`src/rtl/shift141_seq.sv`:
```
// Sequencer for a chain of mc10141 universal shift-register slices: optional
// parallel load, `count` shift cycles with end-fill selection, then HOLD + done.
module shift141_seq #(
    parameter int unsigned CNTW = 6
) (
    input  logic            clk,
    input  logic            reset,
    input  logic            req,
    input  logic            ld,
    input  logic            dir,
    input  logic [1:0]      fill,
    input  logic [CNTW-1:0] count,
    input  logic            chainQ0,
    input  logic            chainQ3,
    output logic [1:0]      s,
    output logic            d0In,
    output logic            d3In,
    output logic            ack,
    output logic            busy,
    output logic            done
);

    typedef enum logic [1:0] {
        ST_IDLE,
        ST_LOAD,
        ST_SHIFT,
        ST_DONE
    } state_t;

    typedef enum logic [1:0] {
        M_LOAD   = 2'd0,
        M_SHIFTL = 2'd1,
        M_SHIFTR = 2'd2,
        M_HOLD   = 2'd3
    } mode_t;

    state_t          state, state_next;
    mode_t           mode_q, mode_next;
    logic            dir_q, dir_next;
    logic [1:0]      fill_q, fill_next;
    logic [CNTW-1:0] rem, rem_next;
    logic            ack_next, busy_next, done_next;
    logic            fill_bit;

    always_ff @(posedge clk) begin
        if (reset) begin
            state  <= ST_IDLE;
            mode_q <= M_HOLD;
            dir_q  <= 1'b0;
            fill_q <= '0;
            rem    <= '0;
            ack    <= 1'b0;
            busy   <= 1'b0;
            done   <= 1'b0;
        end else begin
            state  <= state_next;
            mode_q <= mode_next;
            dir_q  <= dir_next;
            fill_q <= fill_next;
            rem    <= rem_next;
            ack    <= ack_next;
            busy   <= busy_next;
            done   <= done_next;
        end
    end

    always_comb begin
        state_next = state;
        dir_next   = dir_q;
        fill_next  = fill_q;
        rem_next   = rem;
        ack_next   = 1'b0;
        case (state)
            ST_IDLE: begin
                if (req) begin
                    ack_next  = 1'b1;
                    dir_next  = dir;
                    fill_next = fill;
                    rem_next  = count;
                    if (ld)
                        state_next = ST_LOAD;
                    else if (count != '0)
                        state_next = ST_SHIFT;
                    else
                        state_next = ST_DONE;
                end
            end
            ST_LOAD:
                state_next = (rem != '0) ? ST_SHIFT : ST_DONE;
            ST_SHIFT: begin
                // Saturating decrement; exit on the edge that takes rem to zero.
                if (rem != '0)
                    rem_next = rem - CNTW'(1);
                if (rem <= CNTW'(1))
                    state_next = ST_DONE;
            end
            ST_DONE:
                state_next = ST_IDLE;
            default:
                state_next = ST_IDLE;
        endcase

        // Mode and status are registered from the next state so `s` never glitches.
        case (state_next)
            ST_LOAD:  mode_next = M_LOAD;
            ST_SHIFT: mode_next = dir_next ? M_SHIFTR : M_SHIFTL;
            default:  mode_next = M_HOLD;
        endcase
        busy_next = (state_next != ST_IDLE);
        done_next = (state_next == ST_DONE);
    end

    always_comb begin
        fill_bit = 1'b0;
        case (fill_q)
            2'b00: fill_bit = 1'b0;
            2'b01: fill_bit = 1'b1;
            2'b10: fill_bit = dir_q ? chainQ0 : chainQ3;
            2'b11: fill_bit = dir_q ? 1'b0 : chainQ0;
            default: fill_bit = 1'b0;
        endcase
    end

    assign s    = mode_q;
    assign d0In = (state == ST_SHIFT) && !dir_q && fill_bit;
    assign d3In = (state == ST_SHIFT) && dir_q && fill_bit;

endmodule

```
`config.mk`:
```
export PLATFORM = ihp-sg13g2
export DESIGN_NAME = shift141_seq
export DESIGN_NICKNAME = d
export VERILOG_FILES = /design/src/rtl/shift141_seq.sv
export SDC_FILE = /design/constraint.sdc
export NUM_CORES = 1
export LEC_CHECK = 0
export ABC_AREA = 1
export BUFFER_PORTS_ARGS = -buffer_cell sg13g2_buf_2
export CAP_MARGIN = 20
export CORE_AREA = 25 25 88 91
export DETAILED_ROUTE_END_ITERATION = 12
export DIE_AREA = 0 0 113 116
export GPL_TIMING_DRIVEN = 0
export PLACE_DENSITY = 0.73
export SKIP_CTS_REPAIR_TIMING = 1
export SYNTH_ARGS = -nofsm -noshare
export SYNTH_HDL_FRONTEND = slang
export SYNTH_SLANG_ARGS = --single-unit
```
`constraint.sdc`:
```
create_clock -name clk -period 1.5 [get_ports clk]
set_input_delay 0.225 -clock clk [delete_from_list [all_inputs] [get_ports clk]]
set_output_delay 0.225 -clock clk [all_outputs]
set_load 0.02 [all_outputs]
```
# Word level (Yosys, flattened, before mapping)
# Index checks and enable logic that the tools add are counted.
# totals
in_bits,15
elab_cells,53
output_inout_bits,7
reg_bits,16
# classes
add_sub_neg,1
reduce_logical,14
eq_ne,11
n_bitwise,1
n_mux,17
magnitude_cmp,1
# op_table
operator,n
"== test 2 bit, second input constant",6
two-way mux 6 bit,2
one-hot mux 6 bit (2 select lines),1
nonzero test 6 bit,2
two-way mux 2 bit,4
one-hot mux 2 bit (4 select lines),1
two-way mux 1 bit,7
"== test 2 x 1 -> 1 bit, second input constant",3
"less-or-equal comparator 6 x 1 -> 1 bit, second input constant",1
"subtractor 6 x 1 -> 6 bit, second input constant",1
logical AND 1 bit,4
logical NOT 2 bit,2
"inequality test 2 bit, second input constant",2
one-hot mux 1 bit (4 select lines),1
one-hot mux 2 bit (2 select lines),1
nonzero test 2 bit,2
AND reduction 3 bit,1
AND reduction 2 bit,1
OR reduction 2 bit,1
logical NOT 1 bit,1
inverter 1 bit,1

# Logic depth before layout (Yosys ltp)
# Gate-level depths: netlist of run 1.
# depth
word_depth,7
ltp_mapped,9
depth_no_buf,8

# Worst setup path before layout of run 1
# Ideal clock, no wire load.
# synth_timing
path_type,reg2reg
startpoint,reg state[1]
endpoint,reg rem[2]
slack_ns,0.558
setup_ns,0.119
n_path_buf,1
path_stages_with_launch,9
arrival_ns,0.824
cell_sequence,dfrbpq_1 > nor2b_2 > inv_4 > nor2_2 > inv_1 > nand3_1 > buf_8 > nand3_1 > nor2b_1
# synth_between
elab_chain_cells,3
word_cells_on_any_way,7
# synth_lines
element,line,source
"start, declared",37,"state_t state, state_next;"
"start signal, assigned",56,state <= state_next;
== test 2 bit or logical NOT 2 bit (tied branches),73,case (state)
inequality test 2 bit (no line) or nonzero test 2 bit (tied branches),--,
AND reduction 3 bit (no line),--,
"end signal, assigned",60,rem <= rem_next;
"end, declared",41,"logic [CNTW-1:0] rem, rem_next;"
# Several ways; a longest one is shown, not always the timed one.
# A chain may end at the register's enable or synchronous reset.

# Worst setup path after layout of run 1
# layout_timing
startpoint,reg state[1]
endpoint,reg rem[1]
# Same word-level chain as after synthesis.

==> results of run 1 <==
worst max-delay path, delay by kind of cell, from the launching register on:
| kind | cells | cell delay, ns |
|---|---|---|
| buf+inv | 5 | 0.55 |
| flops | 1 | 0.23 |
| simple gates | 5 | 0.46 |
kinds of logic after synthesis:
kind of cell	synth area share
xor+xnor	0.00885
other cells	0.00442
buf+inv	0.0708
simple gates	0.322
compound gates	0.116
flops	0.478
how the worst min path moves through the flow:
| stage | endpoint | start | cells past startpoint | slack (ns) |
|---|---|---|---|---|
| floorplan | fill_q[1] | fill_q[1] | 2 | 0.28 |
| global route | rem[4] | reset | 2 | 0.20 |
| finish | dir_q | reset | 2 | 0.22 |
| CTS | rem[4] | reset | 2 | 0.21 |
| detailed placement | fill_q[1] | fill_q[1] | 2 | 0.30 |
| global placement | fill_q[1] | fill_q[1] | 2 | 0.29 |
Yosys cell counts:
master,number,share of area
nand2_1,25,0.11
nor2_2,2,0.013
nand3_1,10,0.055
nand2b_1,1,0.0055
nor3_2,2,0.020
inv_4,2,0.013
o21ai_1,12,0.066
buf_8,1,0.014
tiehi,1,0.0044
and2_1,1,0.0055
nor2b_2,1,0.0077
nor3_1,1,0.0055
nor2_1,14,0.062
nand2_2,1,0.0066
a21oi_1,9,0.050
inv_1,13,0.043
xnor2_1,1,0.0088
nor2b_1,3,0.017
nand4_1,2,0.013
dfrbpq_1,16,0.48
per-layer routing:
layer,vias up,part of all wire,global-route usage
Metal1,468,-,-
Metal2,355,0.52,0.0883
Metal3,8,0.47,0.0602
Metal4,0,0.011,0
Metal5,-,0,0
registers in the layout, summed over array words and instances, names as in the netlist:
| name | count |
|---|---|
| busy | 1 |
| ack | 1 |
| rem | 6 |
| done | 1 |
| fill_q | 2 |
| state | 2 |
| dir_q | 1 |
| s | 2 |
metrics by stage:
stage	instance area (µm²)	total power, mW	setup slack (ns)
after floorplan	1750	0.898	0.558
after CTS	2010	1.15	0.156
after global routing	2010	1.21	0.0103
final	2010	1.14	0.154
after global placement	1940	0.967	0.430
after detailed placement	1960	0.984	0.170
final cells by class:
type,instances,area share
Tie cell,16,0.0579
Timing Repair Buffer,24,0.106
Inverter,15,0.0461
Sequential cell,16,0.391
Clock buffer,5,0.0226
Multi-Input combinational cell,85,0.365
Buffer,1,0.0118
power by group:
| part | switching, mW | internal [mW] |
|---|---|---|
| clock network | 0.0946 | 0.0659 |
| registers | 0.0321 | 0.668 |
| logic | 0.162 | 0.114 |
==> key figures, run 1 <==
Final layout
  – Commonest non-fill, non-tap cell in the layout: buf_2
  – P&R area growth vs syn: 22.3%
  – Storage cell area: ~780 µm²
  – Layout Cells excl Fill: ~160
  – Most frequent cells in the layout: buf_2 (26), nand2_1 (25), dfrbpq_1 (16), tiehi (16), nor2_1 (14)
  – N_diodes: 0
  – Multi-input gate area: ~730 µm²
  – Final nets: 179
  – Share of layout cells above drive strength 1: 0.216
  – Util after Layout: 0.500
  – Fillers: about 270

Floorplan
  – Ports: 22
  – Die height: about 120 µm
  – FP Rows: 17
  – Starting Density: 0.409
  – Die width: about 110 µm
  – Die area: 0.0131 mm²
  – Core area: approximately 0.0040 mm²
  – Tap cells: 0

Timing
  – Min Tclk post-route: 1.35 ns
  – Slew HR: 0.923
  – Clk_skew: around 0.0067 ns
  – FMAX: approximately 740 MHz
  – Worst-Margin Slew: about 0.19 ns
  – Pins over their slew limit: 0
  – RSZ-0062 raised after global routing: false
  – Setup TNS: 0 ns
  – Max-fanout violation count: 0
  – Period utilization: 0.897
  – Final hold violations: 0
  – Setup violators final: 0
  – Min Hold Slack: 0.216 ns

Global routing
  – Largest net degree at the start of global routing: 9
  – Antenna violations before repair: 0
  – First-pass GRT wire length: about 5200 µm
  – GRT overflow: 0
  – GR Util All Layers: 0.0365
  – Vias in the first global route: roughly 880

Placed design
  – Port Buffers: 21
  – Dpl cells: roughly 160
  – Detail Placement HPWL: roughly 2500 µm
  – RePlAce Congestion: between 0.4 and 0.5

Clocking
  – Worst-path clk slew: approximately 0.05 ns
  – Worst-Skew Late Latency: 0.19 ns
  – Num CTS Buffers: 5
  – H-tree depth: 2
  – Clock sink count: 16
  – CTS tree: built
  – Clk root buf: buf_2
  – Max Buffers Root-to-Sink: 2

Synthesis
  – Post-Syn Area: ~0.0016 mm²
  – Register area share after synthesis: 0.478
  – Number of synthesis warnings: 1
  – #FFs+latches synth: 16
  – Synth Area per Inst: between 10 and 15 µm²
  – Synth unique cells: 20
  – Syn Inst Count: 118

Power and ir drop
  – Worst vdd ir: 5270 µV
  – P_leak: ~130 nW
  – Pwr Density: around 570 mW/mm²

Route
  – Initial DRC count: between 60 and 70
  – Residual DRC: 0
  – DRT Metal2 WL: 1610 µm
  – Final wirelength: approximately 3100 µm
  – WL/cell: 19.3 µm
  – Metal4 WL: 33 µm
  – Routed wl Metal3: approximately 1500 µm
  – Via count: about 830
  – Vias per inst: between 5 and 6
  – Antenna viol nets, final: 0
  – Drt first pass iters: 4

Critical path
  – Worst setup SP type: register
  – Internal reg-to-reg setup slack: between 0.15 and 0.2 ns
  – Reg-to-reg critical path startpoint: state[1]
  – Nature of the critical path endpoint: register
  – CP Class: register to register
  – End of the critical path: rem[1]
  – Critical path's slowest cell: dfrbpq_1
  – CP required: roughly 1.6 ns
  – R2r worst-path depth: 10
  – Worst Setup SP: state[1]
  – Critical path fanouts, max: 8
  – Critical Path AT: roughly 1.4 ns
  – Worst path cell trace: nor2b_2 -> buf_1 -> inv_4 -> nor2_2 -> inv_1 -> nand3_1 -> buf_8 -> buf_1 -> nand3_1 -> nor2b_1
  – R2r endpoint: rem[1]
  – Crit path largest cell delay: between 0.2 and 0.25 ns

Min path
  – Worst min path class: input pin to register

Job
  – Max-cap violations: 0

Status
  – Status: completed
No activity file was read; power rests on OpenSTA's default activity.
==> inputs of run 2 (changes only) <==
Settings changed: ABC_AREA 1 to default, CAP_MARGIN 20 to default, PLACE_DENSITY 0.73 to 0.72.
==> run 2 against run 1 <==
Effect of this change:
- critical path depth is 5 lower
- hold slack improved by 0.0036 ns
- first-iteration DRC count is 3.1% higher
- routed wire length fell by 2.6%
- clock skew shrank 0.0033 ns
- register-to-register slack improved by 0.22 ns
==> key figures, run 2 <==
Status
  – Status: completed

Route
  – Drt first pass iters: 4 (unchanged)
  – Antenna viol nets, final: 0 (unchanged)
  – Vias per inst: 5.45 (+6.3%)
  – WL/cell: 21.2 µm (+9.6%)
  – Routed wl Metal3: 1080 µm (-27%)
  – Initial DRC count: 66 (+3.1%)
  – Metal4 WL: 25 µm (-24%)
  – DRT Metal2 WL: 1940 µm (+20%)
  – Residual DRC: 0 (unchanged)
  – Final wirelength: 3050 µm (-2.6%)
  – Via count: 785 (-5.5%)

Placed design
  – Dpl cells: 139 (-11%)
  – RePlAce Congestion: 0.494 (-0.76%)
  – Detail Placement HPWL: 2550 µm (+0.88%)
  – Area after DPL: 0.00191 mm² (-2.7%)
  – Port Buffers: 21 (unchanged)

Final layout
  – Final Instance Area: 0.00195 mm² (-2.6%)
  – Max FFs per register: 6 (unchanged)
  – N_diodes: 0 (unchanged)
  – Fillers: 259 (-2.6%)
  – Share of layout cells above drive strength 1: 0.222 (+0.00617)
  – Layout Cells excl Fill: 144 (-11%)
  – Biggest register: rem
  – P&R area growth vs syn: 22.5%
  – Final nets: 161 (-10%)
  – Most frequent cells in the layout: buf_2 (27), dfrbpq_1 (16), tiehi (16)
  – Multi-input gate area: 777 µm² (+5.9%)
  – Storage cell area: 784 µm² (unchanged)
  – Commonest non-fill, non-tap cell in the layout: buf_2

Global routing
  – First-pass GRT wire length: 4840 µm (-6.1%)
  – GRT overflow: 0 (unchanged)
  – Antenna violations before repair: 0 (unchanged)
  – Vias in the first global route: 781 (-11%)
  – GR Util All Layers: 0.0346 (-0.00188)
  – Largest net degree at the start of global routing: 9 (unchanged)

Floorplan
  – Die area: 0.0131 mm² (unchanged)
  – Core area: 0.00401 mm² (unchanged)
  – Ports: 22 (unchanged)
  – Tap cells: 0 (unchanged)
  – Die width: 113 µm (unchanged)
  – Starting Density: 0.398 (-0.0113)
  – Die height: 116 µm (unchanged)
  – FP Rows: 17 (unchanged)

Clocking
  – CTS tree: built
  – H-tree depth: 2 (unchanged)
  – Clk root buf: buf_2
  – Max Buffers Root-to-Sink: 2 (unchanged)
  – Worst-path clk slew: 0.05 ns (about the same)
  – Worst-Skew Late Latency: 0.18 ns (about the same)
  – Clock sink count: 16 (unchanged)
  – Num CTS Buffers: 5 (unchanged)

Synthesis
  – Post-synthesis compound-gate area fraction: 0.159 (+0.0431)
  – Top cells by area in the synthesized netlist: dfrbpq_1 (49%), a21oi_1 (6.3%), nor2_1 (5.9%)
  – #FFs+latches synth: 16 (unchanged)
  – Main combinational cell family by area after synthesis: simple AND/OR/NAND/NOR gates
  – Synth unique cells: 27 (+35%)
  – Register area share after synthesis: 0.491 (+0.0136)
  – Most common cell in the netlist: dfrbpq_1
  – Most frequent cells after synthesis: dfrbpq_1 (16), nor2_1 (13), a21oi_1 (11)
  – Simple-gate area share of the yosys netlist: 0.296 (-0.0261)
  – XOR/XNOR share of the synthesized area: 0.00910 (+0.000252)
  – Syn Inst Count: 101 (-14%)
  – Main synth FF type: dfrbpq_1
  – Post-synthesis mux area share: 0.0228 (+0.0228)
  – Number of synthesis warnings: 1 (unchanged)
  – Synth Area per Inst: 15.8 µm² (+14%)
  – Post-synth top area share: 0.491 (+0.0136)
  – Post-Syn Area: 0.00159 mm² (-2.8%)
  – Largest area contributor in the netlist: dfrbpq_1

Power and ir drop
  – Combinational share of power: 0.227 (-0.016)
  – Internal power: 0.834 mW (-1.7%)
  – Reg power frac: 0.637 (+0.021)
  – Pwr Total: 1.09 mW (-4.0%)
  – Sw Pwr: 0.257 mW (-11%)
  – Worst vdd ir: 2320 µV (-56%)
  – Pwr Density: 559 mW/mm² (-1.4%)
  – P_leak: 132 nW (+2.3%)
  – Clock Power Share: 0.137 (-0.004)
  – Sw Share: 0.236 (-0.0179)

Timing
  – Max-fanout violation count: 0 (unchanged)
  – Slew HR: 0.892 (-0.0305)
  – Worst-Margin Slew: 0.270 ns (+0.0765 ns)
  – Period utilization: 0.889 (-0.00820)
  – Pins over their slew limit: 0 (unchanged)
  – Final hold violations: 0 (unchanged)
  – RSZ-0062 raised after global routing: false
  – Clk_skew: 0.00337 ns (-0.00334 ns)
  – Setup TNS: 0 ns (unchanged)
  – Setup violators final: 0 (unchanged)
  – FMAX: 750 MHz (+0.92%)
  – Min Tclk post-route: 1.33 ns (-0.0123 ns)

Critical path
  – Internal reg-to-reg setup slack: 0.37 ns (+0.22 ns)
  – Worst setup SP type: register
  – Reg-to-reg critical path startpoint: state[1]
  – R2r endpoint: rem[3]
  – CP required: 1.27 ns (-0.30 ns)
  – Nature of the critical path endpoint: output port
  – Worst Setup SP: state[1]
  – End of the critical path: d3In
  – Critical Path AT: 1.11 ns (-0.31 ns)
  – Critical path fanouts, max: 8 (unchanged)
  – CP Class: register to output port
  – R2r worst-path depth: 6 (-4)

Min path
  – Worst min path class: input pin to register
  – Hold Path Stages: 3 (+1)

Job
  – Max-cap violations: 0 (unchanged)
-- run 2: cell types whose count changed after synthesis, moves of 4 or more --
cell / delta
nor4_1: +4
inv_1: -11
nor2b_1: +4
nand2_1: -17
nand3_1: -8
o21ai_1: -5
-- run 2: layer usage --
metal | track usage | part of all wire | vias to the layer above
Metal4 | 0 | 0.0082 | 0
Metal5 | 0 | 0 | -
Metal2 | 0.101 | 0.64 | 344
Metal3 | 0.0437 | 0.35 | 6
Metal1 | - | - | 435
-- run 2: logic make-up (layout without fill, tap and decap cells) --
kind of cell    Yosys count  after routing
xor+xnor                  1              1
other cells               1             16
flops                    16             16
simple gates             52             52
mux                       2              2
compound gates           25             25
buf+inv                   4             32
-- run 2: power groups by stage --
stage                     logic, mW  clock network, mW  registers [mW]
after floorplan               0.166                  0           0.704
after global placement        0.239                  0           0.698
after detailed placement      0.247                  0           0.702
after CTS                     0.249              0.156           0.695
after global routing          0.277              0.175           0.700
final                         0.247              0.149           0.695
-- run 2: stage by stage --
stage	utilization	hold slack, ns	worst slack [ns]
final	0.487	0.220	0.167
after CTS	0.487	0.213	0.154
after floorplan	-	0.281	0.576
after global routing	0.487	0.206	0.0546
after global placement	0.472	0.298	0.381
after detailed placement	0.476	0.306	0.361
-- run 2: worst min-delay path by stage --
| stage | from | to | slack (ns) |
|---|---|---|---|
| 5_1_grt | fill[0] | fill_q[0] | 0.21 |
| 6_report | fill[1] | fill_q[1] | 0.22 |
| 4_1_cts | fill[0] | fill_q[0] | 0.21 |
| 2_1_floorplan | reset | rem[5] | 0.28 |
| 3_3_place_gp | rem[3] | rem[3] | 0.30 |
| 3_5_place_dp | rem[3] | rem[3] | 0.31 |
-- run 2: worst max-delay path, stage by stage, from the launching register on --
cell	delay, ns
dfrbpq_1	0.28
nor2b_1	0.14
buf_2	0.09
buf_1	0.16
and3_1	0.16
buf_2	0.10
-- run 2: area by class of cell --
type                       instances  area share
sequential                        16       0.401
multi-input combinational         80       0.397
timing repair buffer              23       0.105
tie                               16      0.0594
clock buffer                       5      0.0232
buffer                             2     0.00836
inverter                           2     0.00557
==> inputs of run 3 (changes only) <==
Settings changed: BUFFER_PORTS_ARGS -buffer_cell sg13g2_buf_2 to default, DONT_BUFFER_PORTS from default to 1, MAX_ROUTING_LAYER from default to Metal4, PLACE_DENSITY 0.72 to 0.65.
Clock period 1.5 ns to 1.4 ns, I/O delays scaled along.
==> run 3 against run 2 <==
Effect of this change:
- hold slack lost 0.14 ns
- non-clock buffer count down 21
- largest cell class unchanged
- core utilization is 4.8 points lower
- die area unchanged
- sequential power rose by 9.4%
- worst setup slack lost 0.064 ns
- global-route usage is 1.4 points higher
- clock power rose by 9%
==> key figures, run 3 (same netlist as run 2, synthesis figures left out) <==
Global routing
  – Metal3 usage: 0.0445 (+0.000840)
  – GR Util All Layers: 0.0483 (+0.0137)
  – First-pass GRT wire length: 4870 µm (+0.74%)
  – GRT overflow: 0 (unchanged)
  – Antenna violations before repair: 0 (unchanged)
  – Metal2 GRT Util: 0.101 (+0.000703)
  – GR Util Metal4: 0 (unchanged)
  – Vias in the first global route: 732 (-6.3%)
  – Most Crowded Layer GR: Metal2
  – Largest net degree at the start of global routing: 9 (unchanged)

Floorplan
  – FP Rows: 17 (unchanged)
  – Die area: 0.0131 mm² (unchanged)
  – Core area: 0.00401 mm² (unchanged)
  – Die width: 113 µm (unchanged)
  – Starting Density: 0.398 (unchanged)
  – Ports: 22 (unchanged)
  – Die height: 116 µm (unchanged)
  – Tap cells: 0 (unchanged)

Critical path
  – Critical Path AT: 1.09 ns (-0.02 ns)
  – Internal reg-to-reg setup slack: 0.28 ns (-0.09 ns)
  – CP required: 1.19 ns (-0.08 ns)
  – Worst setup SP type: register
  – Worst path cell trace: nor2b_1 -> buf_2 -> buf_1 -> and3_1
  – Nature of the critical path endpoint: output port
  – Reg-to-reg critical path startpoint: state[1]
  – Crit path largest cell delay: 0.27 ns (about the same)
  – CP Class: register to output port
  – R2r worst-path depth: 6 (unchanged)
  – R2r endpoint: rem[3]
  – Critical path fanouts, max: 8 (unchanged)
  – Critical path's slowest cell: dfrbpq_1

Timing
  – Period utilization: 0.927
  – Min Hold Slack: 0.0815 ns (-0.138 ns)
  – Clk_skew: 0.00405 ns (+0.000682 ns)
  – RSZ-0062 raised after global routing: false
  – FMAX: about 770 MHz
  – Worst-Margin Slew: 0.434 ns (+0.164 ns)
  – Min Tclk post-route: between 1 and 1.5 ns
  – Final hold violations: 0 (unchanged)
  – Setup TNS: 0 ns (unchanged)
  – Pins over their slew limit: 0 (unchanged)
  – Max-fanout violation count: 0 (unchanged)
  – Slack of the critical path: 0.103 ns (-0.0642 ns)
  – Setup violators final: 0 (unchanged)
  – Slew HR: 0.827 (-0.0656)

Final layout
  – Util after Layout: 0.440 (-0.0475)
  – Biggest register: rem
  – Final Instance Area: 0.00176 mm² (-9.7%)
  – Share of layout cells above drive strength 1: 0.0894 (-0.133)
  – N_diodes: 0 (unchanged)
  – Storage cell area: 784 µm² (unchanged)
  – Fillers: 259 (unchanged)
  – Most frequent cells in the layout: dfrbpq_1 (16), tiehi (16), nor2_1 (13)
  – Final nets: 140 (-13%)
  – Multi-input gate area: 777 µm² (unchanged)
  – Max FFs per register: 6 (unchanged)
  – P&R area growth vs syn: 10.6%
  – Layout Cells excl Fill: 123 (-15%)

Route
  – Antenna viol nets, final: 0 (unchanged)
  – Vias per inst: 5.83 (+6.9%)
  – Residual DRC: 0 (unchanged)
  – WL/cell: 24.1 µm (+14%)
  – Drt first pass iters: 4 (unchanged)
  – Via count: 717 (-8.7%)
  – Final wirelength: 2970 µm (-2.6%)
  – Initial DRC count: 77 (+17%)

Clocking
  – Clk root buf: buf_2
  – Worst-Skew Late Latency: 0.18 ns (about the same)
  – Clock sink count: 16 (unchanged)
  – Num CTS Buffers: 5 (unchanged)
  – CTS tree: built
  – Max Buffers Root-to-Sink: 2 (unchanged)
  – Worst-path clk slew: 0.05 ns (about the same)
  – H-tree depth: 2 (unchanged)

Placed design
  – RePlAce Congestion: 0.619 (+25%)
  – Area after DPL: 0.00172 mm² (-10%)
  – Dpl cells: 118 (-15%)
  – DP Worst Slack: 0.293 ns (-0.0679 ns)
  – Port Buffers: 0 (-100%)
  – Detail Placement HPWL: 2460 µm (-3.7%)

Min path
  – Hold Path Sink: rem[5]
  – Worst min path class: input pin to register
  – Hold path start: reset
  – Hold Path Stages: 1 (-2)

Status
  – Status: completed

Job
  – Max-cap violations: 0 (unchanged)

Power and ir drop
  – Worst vdd ir: 2380 µV (+2.5%)
  – Pwr Density: 646 mW/mm² (+16%)
  – P_leak: 143 nW (+8.5%)
  – Pwr Total: 1.14 mW (+4.3%)
## run 3: cell types whose count changed in the layout (fill, tap and decap cells not counted), sizes merged
cell,delta
buf,-21
## run 3: routing by layer
| layer | up-vias | wire length (µm) |
|---|---|---|
| Metal1 | 395 | - |
| Metal2 | 308 | 1850 |
| Metal3 | 14 | 1050 |
| Metal4 | 0 | 69 |
| Metal5 | - | 0 |
## run 3: where the power goes
| part | switching [mW] | internal, mW |
|---|---|---|
| combinational | 0.117 | 0.0979 |
| sequential | 0.0565 | 0.704 |
| clock | 0.0929 | 0.0703 |
## run 3: final cells by class
class,instances,area share
plain buffers,2,0.00926
clock buffers,5,0.0257
inverters,2,0.00617
multi-input cells,80,0.440
flip-flops and latches,16,0.444
tie cells,16,0.0658
repair buffers,2,0.00823
## run 3: critical path, delay by kind of cell, from the launching register on
kind / cells / cell delay, ns
buffers and inverters: 2 / 0.26
flip-flops: 1 / 0.27
AND/OR/NAND/NOR: 2 / 0.38
## run 3: how the worst max path moves through the flow
stage | to | from | slack, ns | cells past startpoint
finish | d3In | state[1] | 0.10 | 4
global route | d3In | state[1] | 0.01 | 4
CTS | d3In | state[1] | 0.08 | 4
detailed placement | rem[4] | state[1] | 0.29 | 6
global placement | s[0] | count[4] | 0.36 | 5
floorplan | s[0] | state[1] | 0.48 | 5
